[src/rtl/freq_meter.sv]
// freq_meter: measures a slow asynchronous signal against clk.
// The input is synchronised and reduced to a one-cycle rise pulse. Rise pulses
// are counted over a fixed gate window, either once per start pulse or
// back-to-back while cont is held. The interval between consecutive rises is
// measured independently, and no_signal flags an input that has stopped.
module freq_meter #(
   parameter int GATE_CYCLES    = 125000000,
   parameter int TIMEOUT_CYCLES = 250000000,
   parameter int CNT_W          = 32,
   parameter int SYNC_STAGES    = 2
) (
   input  logic             clk,
   input  logic             rst,
   input  logic             sig_in,
   input  logic             start,
   input  logic             cont,
   output logic             busy,
   output logic             result_valid,
   output logic [CNT_W-1:0] edge_count,
   output logic             overflow,
   output logic [CNT_W-1:0] last_period,
   output logic             period_valid,
   output logic             no_signal
);

   localparam int               GATE_W     = $clog2(GATE_CYCLES);
   localparam logic [GATE_W-1:0] GATE_LOAD  = GATE_W'(GATE_CYCLES - 1);
   localparam logic [CNT_W-1:0]  TIMEOUT_V  = CNT_W'(TIMEOUT_CYCLES);
   localparam logic [CNT_W-1:0]  CNT_MAX    = '1;

   typedef enum logic {
      S_IDLE = 1'b0,
      S_GATE = 1'b1
   } state_t;

   // Increment that sticks at the all-ones value instead of wrapping.
   function automatic logic [CNT_W-1:0] sat_add(input logic [CNT_W-1:0] v,
                                               input logic             inc);
      if (inc && (v != CNT_MAX))
         return v + CNT_W'(1);
      return v;
   endfunction

   // True when an increment is requested but the value is already saturated.
   function automatic logic sat_hit(input logic [CNT_W-1:0] v,
                                    input logic             inc);
      return inc && (v == CNT_MAX);
   endfunction

   logic [SYNC_STAGES-1:0] r_sync;
   logic                   r_prev;
   logic                   w_rise;

   state_t                 r_state;
   logic [GATE_W-1:0]      r_gate_cnt;
   logic [CNT_W-1:0]       r_acc;
   logic                   r_acc_ovf;
   logic [CNT_W-1:0]       w_acc_next;
   logic                   w_ovf_next;

   logic [CNT_W-1:0]       r_per_cnt;
   logic                   r_armed;

   // Bring sig_in into the clk domain and keep one extra delayed copy for edge detection.
   always_ff @(posedge clk) begin
      if (rst) begin
         r_sync <= '0;
         r_prev <= 1'b0;
      end else begin
         r_sync <= {r_sync[SYNC_STAGES-2:0], sig_in};
         r_prev <= r_sync[SYNC_STAGES-1];
      end
   end

   assign w_rise     = r_sync[SYNC_STAGES-1] & ~r_prev;
   // Accumulator value including this cycle's rise; also used for the terminal cycle.
   assign w_acc_next = sat_add(r_acc, w_rise);
   assign w_ovf_next = r_acc_ovf | sat_hit(r_acc, w_rise);

   // Gate window FSM: counts rises for exactly GATE_CYCLES cycles and publishes the result.
   always_ff @(posedge clk) begin
      if (rst) begin
         r_state      <= S_IDLE;
         r_gate_cnt   <= '0;
         r_acc        <= '0;
         r_acc_ovf    <= 1'b0;
         busy         <= 1'b0;
         result_valid <= 1'b0;
         edge_count   <= '0;
         overflow     <= 1'b0;
      end else begin
         result_valid <= 1'b0;
         case (r_state)
            S_IDLE: begin
               if (start) begin
                  r_state    <= S_GATE;
                  r_gate_cnt <= GATE_LOAD;
                  r_acc      <= '0;
                  r_acc_ovf  <= 1'b0;
                  busy       <= 1'b1;
               end
            end
            S_GATE: begin
               if (r_gate_cnt == '0) begin
                  // Terminal cycle: its own rise still belongs to this window.
                  edge_count   <= w_acc_next;
                  overflow     <= w_ovf_next;
                  result_valid <= 1'b1;
                  r_acc        <= '0;
                  r_acc_ovf    <= 1'b0;
                  if (cont) begin
                     // Next cycle is already cycle 0 of the following window.
                     r_gate_cnt <= GATE_LOAD;
                  end else begin
                     r_state <= S_IDLE;
                     busy    <= 1'b0;
                  end
               end else begin
                  r_gate_cnt <= r_gate_cnt - GATE_W'(1);
                  r_acc      <= w_acc_next;
                  r_acc_ovf  <= w_ovf_next;
               end
            end
            default: begin
               r_state <= S_IDLE;
               busy    <= 1'b0;
            end
         endcase
      end
   end

   // Period measurement and loss-of-signal detection, independent of the gate window.
   always_ff @(posedge clk) begin
      if (rst) begin
         r_per_cnt    <= '0;
         r_armed      <= 1'b0;
         last_period  <= '0;
         period_valid <= 1'b0;
         no_signal    <= 1'b0;
      end else if (w_rise) begin
         // The rise cycle itself counts as 1 toward the next interval.
         r_per_cnt <= CNT_W'(1);
         r_armed   <= 1'b1;
         no_signal <= 1'b0;
         if (r_armed) begin
            last_period  <= r_per_cnt;
            period_valid <= 1'b1;
         end
      end else if (r_per_cnt == TIMEOUT_V) begin
         // Counter is parked at the timeout; last_period is left stale on purpose.
         no_signal    <= 1'b1;
         period_valid <= 1'b0;
         r_armed      <= 1'b0;
      end else begin
         r_per_cnt <= r_per_cnt + CNT_W'(1);
      end
   end

endmodule

[config.mk]
export PLATFORM = ihp-sg13g2
export DESIGN_NAME = freq_meter
export DESIGN_NICKNAME = d
export VERILOG_FILES = /design/src/rtl/freq_meter.sv
export SDC_FILE = /design/constraint.sdc
export NUM_CORES = 1
export LEC_CHECK = 0
export ABC_AREA = 0
export ABC_CLOCK_PERIOD_IN_PS = 2100
export BUFFER_PORTS_ARGS = -buffer_cell sg13g2_buf_4
export CAP_MARGIN = 0
export CORE_MARGIN = 24
export CORE_UTILIZATION = 30
export DETAILED_ROUTE_END_ITERATION = 6
export RECOVER_POWER = 100
export SKIP_CTS_REPAIR_TIMING = 1
export SLEW_MARGIN = 20
export SYNTH_ARGS = -nofsm -noshare
export SYNTH_HDL_FRONTEND = slang
export SYNTH_SLANG_ARGS = --single-unit
[constraint.sdc]
create_clock -name clk -period 2.1 [get_ports clk]
set_input_delay 0.315 -clock clk [delete_from_list [all_inputs] [get_ports clk]]
set_output_delay 0.315 -clock clk [all_outputs]
set_load 0.02 [all_outputs]
==> results of run 1 <==
==> critical path: cells and delay by family (launching register included) <==
kind / cells / cell delay [ns]
AO/OA/AOI/OAI: 2 / 0.15
buffers and inverters: 2 / 0.39
flip-flops: 1 / 0.21
AND/OR/NAND/NOR: 4 / 1.00
==> registers in the layout, indices dropped and copies added, names as in the netlist <==
| name | flops |
|---|---|
| busy | 1 |
| edge_count | 32 |
| last_period | 32 |
| no_signal | 1 |
| overflow | 1 |
| period_valid | 1 |
| r_acc | 32 |
| r_acc_ovf | 1 |
| r_armed | 1 |
| r_gate_cnt | 27 |
| r_per_cnt | 32 |
| r_prev | 1 |
| r_state | 1 |
| r_sync | 2 |
| result_valid | 1 |
==> final cells by class <==
type | instances | area share [%]
multi-input cells | 701 | 35.61
clock inverters | 6 | 0.1726
flip-flops and latches | 166 | 42.99
tie cells | 166 | 6.369
clock buffers | 49 | 7.951
inverters | 27 | 0.7769
repair buffers | 154 | 6.129
==> layout by cell type (no fill, tap or decap) <==
cell type,count
nand3_1,50
a21oi_1,99
xnor2_1,23
nor2_2,1
or4_1,7
buf_1,148
inv_1,33
nor3_1,60
nand3b_1,2
buf_16,16
and2_1,17
a22oi_1,4
nor2_1,71
a21o_1,29
o21ai_1,61
buf_8,34
mux2_1,2
nor4_1,25
nand2b_1,6
or2_1,9
and4_1,10
buf_2,2
nor4_2,4
dfrbpq_1,166
nor3_2,1
xor2_1,26
tiehi,166
nand2_1,134
nand4_1,31
nor2b_1,4
or3_1,9
and3_1,16
buf_4,3
==> logic make-up after synthesis <==
logic type / after synthesis / share of synthesized area, %
AO/OA/AOI/OAI: 193 / 11.75
XOR/XNOR: 49 / 4.472
buffers and inverters: 124 / 6.229
flip-flops: 166 / 51.13
multiplexers: 2 / 0.2282
other: 1 / 0.04563
AND/OR/NAND/NOR: 457 / 26.15
==> layer usage <==
layer | up-vias | share of wire, %
Metal1 | 3932 | -
Metal2 | 3256 | 55
Metal3 | 131 | 43
Metal4 | 2 | 2.0
Metal5 | - | 0.0097
==> worst min-delay path by stage <==
stage / cells past startpoint / endpoint
after floorplan: 1 / r_sync[1]$_SDFF_PP0_
after global placement: 1 / r_sync[1]$_SDFF_PP0_
after detailed placement: 1 / r_sync[1]$_SDFF_PP0_
after CTS: 2 / r_sync[0]$_SDFF_PP0_
after global routing: 2 / r_sync[0]$_SDFF_PP0_
final: 2 / r_sync[0]$_SDFF_PP0_
==> cell usage after synthesis (all sizes together), types with 26 or more instances <==
| library cell | instances | area (um^2) |
|---|---|---|
| nor4 | 29 | 381.0 |
| nor3 | 61 | 560.6 |
| nand3 | 50 | 453.6 |
| o21ai | 61 | 553.4 |
| a21o | 29 | 368.3 |
| nand2 | 134 | 976.1 |
| nand4 | 31 | 337.5 |
| inv | 27 | 147.0 |
| a21oi | 99 | 903.6 |
| buf | 97 | 843.7 |
| dfrbpq | 166 | 8132 |
| nor2 | 72 | 533.4 |
| xor2 | 26 | 377.4 |
==> metrics by stage <==
| stage | util (%) | worst slack (ns) | cells |
|---|---|---|---|
| finish | 36.28 | 0.2080 | 1269 |
| global placement | 34.41 | 0.3296 | 1214 |
| CTS | 37.36 | 0.2498 | 1269 |
| floorplan | - | 0.5770 | 1157 |
| global route | 36.28 | 0.02833 | 1269 |
| detailed placement | 34.41 | 0.2640 | 1214 |
==> report_power, final <==
group	switching [mW]	total [mW]	internal, mW
clock	1.05	3.32	2.27
combinational	0.179	0.252	0.0723
sequential	0.0339	4.37	4.34
==> out/metrics.csv, run 1 <==
stage,metric,value,unit
worst_setup_path,regToRegEndpoint,edge_count[9]$_SDFFE_PP0P_,
timing,drv_fanout,1,
timing,tightest_slew,0.4204,ns
route,vias,7321,
timing,setup_viol_count_final,0,
route,wire_per_inst,24.34,um
global_routing,top_usage_layer,Metal2,
global_routing,grtUsagemetal3,8.456,%
layout,fin_nets,1270,
clock_tree,clkSinkCount,166,
timing,max_clock_freq,528.5,MHz
worst_setup_path,path_class,reg2reg,
floorplan,die-area,77430,um^2
global_routing,grt_use_total,5.345,%
route,drt_iter0_drc,343,
pwr,ir_drop,10280,uV
timing,rsz0062_at_grt,false,
layout,drive_gt1_share,4.807,%
yosys,ys_ff_latch,166,
route,ant_nets,0,
clock_tree,clk_pin_slew,0.03,ns
timing,relSlewSlack,83.23,%
job,cap_violations,0,
worst_setup_path,cp-end-kind,register,
yosys,syn_area_per_cell,16.03,um^2
placement,gp_congestion,0.4913,
route,wl_metal4,625,um
worst_setup_path,crit_required,2.34,ns
floorplan,die_x,278.3,um
route,viasPerCell,5.769,
timing,holdWs,0.1268,ns
worst_setup_path,slowest_delay,0.30,ns
placement,dpl_cell_area,17940,um^2
worst_setup_path,cp-startpoint,r_gate_cnt[8]$_SDFFE_PP0P_,
floorplan,die_height,278.3,um
floorplan,floorplan.initialDensity,30.50,%
worst_setup_path,start_kind,register,
route,wl_metal3,13370,um
layout,seq_area,8132,um^2
floorplan,rows,60,
clock_tree,clockBufferDepth,3,
layout,antennaDiodeCount,0,
global_routing,grt_pass1_vias,7524,
layout,filler_cell_count,3356,
clock_tree,h-tree-depth,5,
route,drt_first_pass_iters,5,
timing,finalSetupTns,0,ns
worst_setup_path,timing.rr.start,r_gate_cnt[8]$_SDFFE_PP0P_,
pwr,p_leak,2152,nW
global_routing,grt.metal4_usage,0,%
hold_path,hold_path.class,in2reg,
worst_setup_path,cp.arrival,2.14,ns
clock_tree,clk_latency,0.37,ns
yosys,yosys_most_used_dff,dfrbpq_1,
placement,portBuffers,73,
worst_setup_path,cp_slowest_cell,and4_1,
layout,synthToLayoutAreaGrowth,18.94,%
clock_tree,tritoncts,built,
timing,hold_viol,0,
worst_setup_path,cp_max_fo,8,
floorplan,tap-cell-count,0,
status,violations,fanout limit,
timing,slew_violations,0,
floorplan,io_pins,74,
route,drc,0,
pwr,total_power,7.945,mW
clock_tree,cts_root_buf,buf_8,
global_routing,grt_max_degree,17,
worst_setup_path,worstPathCellList,nor4_2 > and4_1 > nand4_1 > nor2_2 > buf_1 > buf_1 > o21ai_1 > a21oi_1,
timing,finalCritPeriodShare,90.10,%
route,wl_metal2,16890,um
timing,period_minus_slack,1.892,ns
worst_setup_path,worst_path_most_repeated_cell,buf_1,
yosys,syn_inst,992,
status,status,"complete, but fails checks",
layout,multi_input_area,6737,um^2
route,finalWirelength,30890,um
timing,skew,0.009997,ns
yosys,yosys_warnings,1,
worst_setup_path,rrSetupSlack,0.21,ns
worst_setup_path,ff2ff_path_depth,8,
clock_tree,cts_made_buffers,49,
global_routing,grt_pass1_wl,49180,um
global_routing,antenna_found_initial,0,
placement,dp_hpwl,23760,um
worst_setup_path,crit_path_end,edge_count[9]$_SDFFE_PP0P_,
global_routing,overflow,0,
yosys,yosysSeqAreaShare,51.13,%
global_routing,use_metal2,13.42,%
yosys,syn_area,15910,um^2
floorplan,coreArea,52150,um^2
pwr,powerDensity,420.0,nW/um^2
hold_path,hp-start,sig_in,
yosys,synth_cell_types,34,
layout,final_area,18920,um^2
Power figures use the tool's default switching activity.
==> inputs of run 2 (changes only) <==
ABC_CLOCK_PERIOD_IN_PS = 1550   (was 2100)
clock period = 1.55 ns   (was 2.1 ns; I/O delays follow)
==> run 2 against run 1 <==
The run still ends with fanout limit unresolved. Utilization increased by 1.8 points. Setup slack lost 0.13 ns. Non-clock buffer count rose by 90. First-iteration DRC count shrank 2.0%. Clock power rose by 36%. Routed wire length is 3.9% higher. Register-to-register slack got worse by 0.13 ns. Highest routed layer is now Metal4.
==> out/metrics.csv, run 2 (same netlist as run 1, synthesis figures left out) <==
stage,metric,value,unit,change
timing,finalSetupTns,0,ns,unchanged
timing,relSlewSlack,86.30,%,+3.1 points
floorplan,coreArea,52150,um^2,unchanged
route,drt_first_pass_iters,4,,-1
pwr,seqPwrFrac,54.6,%,-0.4 points
pwr,clkPwrFrac,41.7,%,about the same
placement,dp_hpwl,24760,um,+4.2%
layout,layout_common_cells,"206 x buf_1, 166 x dfrbpq_1, 166 x tiehi",,
route,wire_per_inst,23.61,um,-3.0%
pwr,switching_share,16.14,%,+0.19 points
job,cap_violations,0,,unchanged
worst_setup_path,start_kind,register,,
worst_setup_path,crit_required,1.80,ns,-0.54 ns
clock_tree,cts_made_buffers,49,,unchanged
layout,fin_util,38.05,%,+1.8 points
route,drc,0,,unchanged
clock_tree,clkSinkCount,166,,unchanged
timing,max_clock_freq,678.2,MHz,+28%
pwr,p_comb_share,3.6,%,+0.4 points
timing,finalCritPeriodShare,95.13,%,+5.0 points
timing,skew,0.009218,ns,-0.0007793 ns
layout,filler_cell_count,3321,,-1.0%
clock_tree,clk_pin_slew,0.03,ns,about the same
worst_setup_path,ff2ff_path_depth,8,,unchanged
floorplan,die_height,278.3,um,unchanged
floorplan,tap-cell-count,0,,unchanged
placement,gp_congestion,0.4907,,-0.12%
worst_setup_path,regToRegEndpoint,r_acc[28]$_SDFFE_PP0P_,,
layout,fin_nets,1360,,+7.1%
timing,period_minus_slack,1.474,ns,-0.4175 ns
global_routing,grt_use_total,5.461,%,+0.12 points
status,violations,fanout limit,,
layout,multi_input_area,6862,um^2,+1.9%
timing,slew_violations,0,,unchanged
hold_path,hold_path.class,in2reg,,
pwr,ir_drop,7862,uV,-24%
global_routing,grt_pass1_vias,7847,,+4.3%
timing,rsz0062_at_grt,true,,
layout,antennaDiodeCount,0,,unchanged
layout,seq_area,8132,um^2,unchanged
placement,portBuffers,73,,unchanged
global_routing,antenna_found_initial,0,,unchanged
pwr,p_sw,1.746,mW,+38%
layout,drive_gt1_share,8.315,%,+3.5 points
clock_tree,tritoncts,built,,
route,viasPerCell,5.669,,-1.7%
worst_setup_path,worstPathCellList,and4_1 > nand4_1 > buf_2 > or4_1 > nor4_1 > buf_1 > o21ai_1 > a21o_1,,
clock_tree,clk_latency,0.37,ns,about the same
clock_tree,cts_root_buf,buf_8,,
worst_setup_path,slowest_delay,0.25,ns,-0.05 ns
worst_setup_path,cp_max_fo,4,,-4
worst_setup_path,cp-end-kind,register,,
global_routing,grt_pass1_wl,50730,um,+3.1%
pwr,power.internal,9.069,mW,+36%
worst_setup_path,cp.arrival,1.73,ns,-0.41 ns
pwr,p_leak,2100,nW,-2.4%
timing,setup_viol_count_final,0,,unchanged
route,finalWirelength,32080,um,+3.9%
clock_tree,h-tree-depth,5,,unchanged
layout,final_common_cell,buf_1,,
worst_setup_path,timing.rr.start,r_acc[12]$_SDFFE_PP0P_,,
global_routing,grt_max_degree,17,,unchanged
layout,layout.cells.non_filler,1359,,+7.1%
timing,drv_fanout,1,,unchanged
route,ant_nets,0,,unchanged
worst_setup_path,cp_slowest_cell,or4_1,,
floorplan,rows,60,,unchanged
route,drt_iter0_drc,336,,-2.0%
route,vias,7704,,+5.2%
global_routing,overflow,0,,unchanged
floorplan,floorplan.initialDensity,30.50,%,unchanged
timing,fin_ws,0.07554,ns,-0.1325 ns
placement,placedCellCount,1284,,+5.8%
worst_setup_path,path_class,reg2reg,,
pwr,powerDensity,545.2,nW/um^2,+30%
status,status,"complete, but fails checks",,
floorplan,io_pins,74,,unchanged
worst_setup_path,crit_path_end,r_acc[28]$_SDFFE_PP0P_,,
worst_setup_path,cp-startpoint,r_acc[12]$_SDFFE_PP0P_,,
timing,tightest_slew,0.3436,ns,-0.07675 ns
layout,synthToLayoutAreaGrowth,24.74,%,
timing,hold_viol,0,,unchanged
placement,place_ws,0.01140,ns,-0.2526 ns
floorplan,die_x,278.3,um,unchanged
floorplan,die-area,77430,um^2,unchanged
worst_setup_path,rrSetupSlack,0.08,ns,-0.13 ns
clock_tree,clockBufferDepth,3,,unchanged
## run 2: worst min path at each step
stage,start,to,slack [ns],cells past startpoint
floorplan,r_sync[0]$_SDFF_PP0_,r_sync[1]$_SDFF_PP0_,0.25,1
global placement,r_sync[0]$_SDFF_PP0_,r_sync[1]$_SDFF_PP0_,0.27,1
detailed placement,r_sync[0]$_SDFF_PP0_,r_sync[1]$_SDFF_PP0_,0.27,1
CTS,sig_in,r_sync[0]$_SDFF_PP0_,0.006,2
global route,sig_in,r_sync[0]$_SDFF_PP0_,0.005,2
finish,sig_in,r_sync[0]$_SDFF_PP0_,0.05,2
## run 2: area by class of cell
| type | count | area share [%] |
|---|---|---|
| clock buffer | 49 | 7.581 |
| clock inverter | 6 | 0.1646 |
| inverter | 27 | 0.7407 |
| multi-input combinational | 701 | 34.59 |
| sequential | 166 | 40.99 |
| tie | 166 | 6.072 |
| timing repair buffer | 244 | 9.867 |
## run 2: critical path: cells and delay by family (launching register included)
family,cells,cell delay (ns)
simple gates,4,0.74
buf+inv,2,0.26
flops,1,0.18
compound gates,2,0.18
## run 2: routing by layer
| metal | vias to the layer above | wire (um) | GRT usage (%) |
|---|---|---|---|
| Metal2 | 3483 | 17830 | 13.81 |
| Metal5 | - | 0 | 0 |
| Metal4 | 0 | 531 | 0 |
| Metal3 | 113 | 13720 | 8.566 |
| Metal1 | 4108 | - | - |
## run 2: metrics by stage
stage          area, um^2  hold slack, ns  total power [mW]
2_1_floorplan       17100          0.2464             6.223
3_3_place_gp        18540          0.2668             6.330
3_5_place_dp        18540          0.2665             6.338
4_1_cts             20080        0.006062             10.87
5_1_grt             19840        0.004555             11.13
6_report            19840         0.04823             10.82
## run 2: power groups by stage
stage	Combinational, mW	Sequential, mW	Clock (mW)
2_1_floorplan	0.276	5.95	0
3_3_place_gp	0.376	5.95	0
3_5_place_dp	0.382	5.96	0
4_1_cts	0.384	5.91	4.58
5_1_grt	0.443	5.91	4.78
6_report	0.393	5.91	4.52
==> inputs of run 3 (changes only) <==
ABC_AREA = 1   (was 0)
==> run 3 against run 2 <==
The run ends with fanout limit, setup timing unresolved. Critical endpoint is now edge_count[25]$_SDFFE_PP0P_. Largest cell class unchanged. Fmax decreased by 32%. Critical path type unchanged. Sequential power about the same. Critical path depth increased by 9. Clock power about the same.
==> out/metrics.csv, run 3 <==
stage,metric,value,unit,change
timing,max_clock_freq,460.5,MHz,-32%
global_routing,use_metal2,13.24,%,-0.57 points
yosys,ys_top_cells_by_area,"dfrbpq_1 55%, a21oi_1 8.6%, nand2_1 6.8%",,
yosys,ys_ff_latch,166,,unchanged
worst_setup_path,crit_required,1.80,ns,about the same
global_routing,grt_pass1_wl,44730,um,-12%
status,violations,"fanout limit, setup timing",,
yosys,synth.most_common_cell,dfrbpq_1,,
timing,relSlewSlack,88.68,%,+2.4 points
pwr,p_leak,1826,nW,-13%
layout,antennaDiodeCount,0,,unchanged
yosys,yosys_warnings,1,,unchanged
timing,hold_viol,0,,unchanged
clock_tree,clockBufferDepth,3,,unchanged
clock_tree,clkSinkCount,166,,unchanged
hold_path,hp-start,sig_in,,
worst_setup_path,cp-end-kind,register,,
global_routing,grt_use_total,5.195,%,-0.27 points
yosys,netlist.area_leader.share,55.38,%,+4.3 points
placement,dpl_cell_area,18290,um^2,-1.4%
layout,drive_gt1_share,13.51,%,+5.2 points
yosys,syn_inst,935,,-5.7%
route,finalWirelength,28820,um,-10%
layout,fin_nets,1421,,+4.5%
timing,finalCritPeriodShare,140.1,%,+45 points
yosys,syn_area_per_cell,15.70,um^2,-2.0%
worst_setup_path,timing.rr.start,r_gate_cnt[2]$_SDFFE_PP0P_,,
timing,fin_ws,-0.6215,ns,-0.6971 ns
worst_setup_path,critPathTopFamily,simple AND/OR/NAND/NOR gates,,
timing,drv_fanout,1,,unchanged
hold_path,holdPathStages,2,,unchanged
floorplan,rows,57,,-5.0%
timing,setup_viol_count_final,106,,+106
yosys,synth_comb_area_leader,simple AND/OR/NAND/NOR gates,,
layout,final_area,20050,um^2,+1.0%
timing,rsz0062_at_grt,true,,
clock_tree,tritoncts,built,,
yosys,synth_cell_types,30,,-12%
global_routing,antenna_found_initial,0,,unchanged
floorplan,die_height,269.2,um,-3.2%
placement,portBuffers,73,,unchanged
worst_setup_path,start_kind,register,,
yosys,syn_area,14680,um^2,-7.7%
clock_tree,h-tree-depth,5,,unchanged
worst_setup_path,worstPathBufferInverterCount,6,,+4
layout,final_common_cell,buf_1,,
global_routing,grt_max_degree,17,,unchanged
pwr,powerDensity,543.8,nW/um^2,-0.25%
worst_setup_path,worstPathCellList,inv_1 > nand4_1 > nor3_2 > nand4_1 > nor3_2 > nand4_1 > nor3_2 > nand4_1 > buf_2 > nor3_2 > buf_2 > nand2_2 > nor2_2 > inv_8 > buf_2 > buf_1 > a21oi_1,,
clock_tree,cts_root_buf,buf_8,,
worst_setup_path,cp-startpoint,r_gate_cnt[2]$_SDFFE_PP0P_,,
route,vias,7167,,-7.0%
status,status,"complete, but fails checks",,
yosys,yosys_most_used_dff,dfrbpq_1,,
route,drc,0,,unchanged
clock_tree,clk_pin_slew,0.03,ns,about the same
pwr,ir_drop,8482,uV,+7.9%
job,cap_violations,0,,unchanged
worst_setup_path,path_class,reg2reg,,
yosys,synth_mux_area_share,0,%,-0.23 points
floorplan,io_pins,74,,unchanged
worst_setup_path,ff2ff_path_depth,17,,+9
route,ant_nets,0,,unchanged
layout,layout_common_cells,"259 x buf_1, 166 x tiehi, 161 x dfrbpq_1",,
worst_setup_path,cp.arrival,2.42,ns,+0.69 ns
global_routing,grt_pass1_vias,7194,,-8.3%
yosys,synthTopCellsByCount,"166 x dfrbpq_1, 139 x a21oi_1, 139 x inv_1, 138 x nand2_1, 84 x nor2_1",,
timing,tightest_slew,0.2839,ns,-0.05978 ns
worst_setup_path,slowest_delay,0.18,ns,-0.07 ns
route,viasPerCell,5.044,,-11%
floorplan,die-area,72490,um^2,-6.4%
yosys,synth-simple-area-share,17.47,%,-8.7 points
timing,period_minus_slack,2.172,ns,+0.6971 ns
floorplan,tap-cell-count,0,,unchanged
route,drt_first_pass_iters,4,,unchanged
yosys,netlist.top_cell.by_area,dfrbpq_1,,
floorplan,die_x,269.2,um,-3.2%
worst_setup_path,worst-path-stages,17,,+9
layout,synthToLayoutAreaGrowth,36.53,%,
layout,fin_util,42.14,%,+4.1 points
floorplan,coreArea,47570,um^2,-8.8%
timing,slew_violations,0,,unchanged
worst_setup_path,cp_slowest_cell,dfrbpq_1,,
global_routing,overflow,0,,unchanged
yosys,yosysSeqAreaShare,55.38,%,+4.3 points
worst_setup_path,cp_max_fo,8,,+4
timing,skew,0.01263,ns,+0.003414 ns
clock_tree,cts_made_buffers,49,,unchanged
global_routing,top_usage_layer,Metal2,,
global_routing,grt.metal4_usage,0,%,unchanged
placement,gp_congestion,0.5038,,+2.7%
floorplan,floorplan.initialDensity,30.87,%,+0.36 points
placement,dp_hpwl,22250,um,-10%
yosys,synth-xor-area-share,2.768,%,-1.7 points
clock_tree,clk_latency,0.38,ns,about the same
worst_setup_path,rrSetupSlack,-0.62,ns,-0.70 ns
route,drt_iter0_drc,286,,-15%
route,wire_per_inst,20.28,um,-14%
global_routing,grtUsagemetal3,8.069,%,-0.50 points
yosys,synth_compound_area_share,14.99,%,+3.2 points
hold_path,hold_path.class,in2reg,,
run 3: changes by cell type after synthesis, moves of 15 or more:
cell | previous run | this run
a21o_1 | 29 | 8
a21oi_1 | 98 | 139
and3_1 | 16 | 0
buf_1 | 63 | 26
buf_2 | 23 | 0
inv_1 | 27 | 139
nand3_1 | 50 | 8
nand4_1 | 31 | 13
nor2_1 | 69 | 84
nor3_1 | 60 | 34
o21ai_1 | 61 | 82
xor2_1 | 26 | 5
run 3: path summary, 6_finish.rpt:
check	to
min reg2reg	r_sync[1]$_SDFF_PP0_
max	edge_count[25]$_SDFFE_PP0P_
min	r_sync[0]$_SDFF_PP0_
max reg2reg	edge_count[25]$_SDFFE_PP0P_
run 3: kinds of logic (layout without fill, tap and decap cells):
| logic type | Yosys count | count (layout) |
|---|---|---|
| XOR/XNOR | 28 | 28 |
| AO/OA/AOI/OAI | 237 | 237 |
| buffers and inverters | 186 | 507 |
| other | 1 | 166 |
| AND/OR/NAND/NOR | 317 | 317 |
| flip-flops | 166 | 166 |
run 3: power by group:
| group | total (mW) | internal, mW | switching, mW |
|---|---|---|---|
| logic | 0.467 | 0.177 | 0.289 |
| registers | 5.93 | 5.90 | 0.0302 |
| clock network | 4.51 | 3.08 | 1.43 |
run 3: cell type report:
| cell class | count | area [um^2] |
|---|---|---|
| Clock buffer | 50 | 1511 |
| Clock inverter | 6 | 32.66 |
| Fill cell | 2940 | 27530 |
| Inverter | 141 | 805.6 |
| Multi-Input combinational cell | 582 | 5463 |
| Sequential cell | 166 | 8141 |
| Tie cell | 166 | 1205 |
| Timing Repair Buffer | 310 | 2889 |
run 3: stage by stage:
stage                     total power [mW]  hold slack (ns)  setup TNS (ns)  std cells  worst slack, ns
after detailed placement             6.387           0.2528          -51.25       1344          -0.5977
after global placement               6.381           0.2549          -41.09       1344          -0.4754
after global routing                 11.22         0.006194          -77.78       1421          -0.8430
after CTS                            10.91         0.005576          -55.16       1400          -0.6553
final                                10.90          0.03167          -55.84       1421          -0.6215
after floorplan                      6.241           0.2464          -57.94       1100          -0.6448
run 3: routing by layer:
| metal | wire, um | up-vias |
|---|---|---|
| Metal1 | - | 3988 |
| Metal2 | 16370 | 3094 |
| Metal3 | 12050 | 85 |
| Metal4 | 402 | 0 |
| Metal5 | 0 | - |
run 3: worst reg2reg max path: cells and delay by family (launching register included):
family / cells / stage delay, ns
flops: 1 / 0.18
compound gates: 1 / 0.08
simple gates: 10 / 1.22
buf+inv: 6 / 0.56
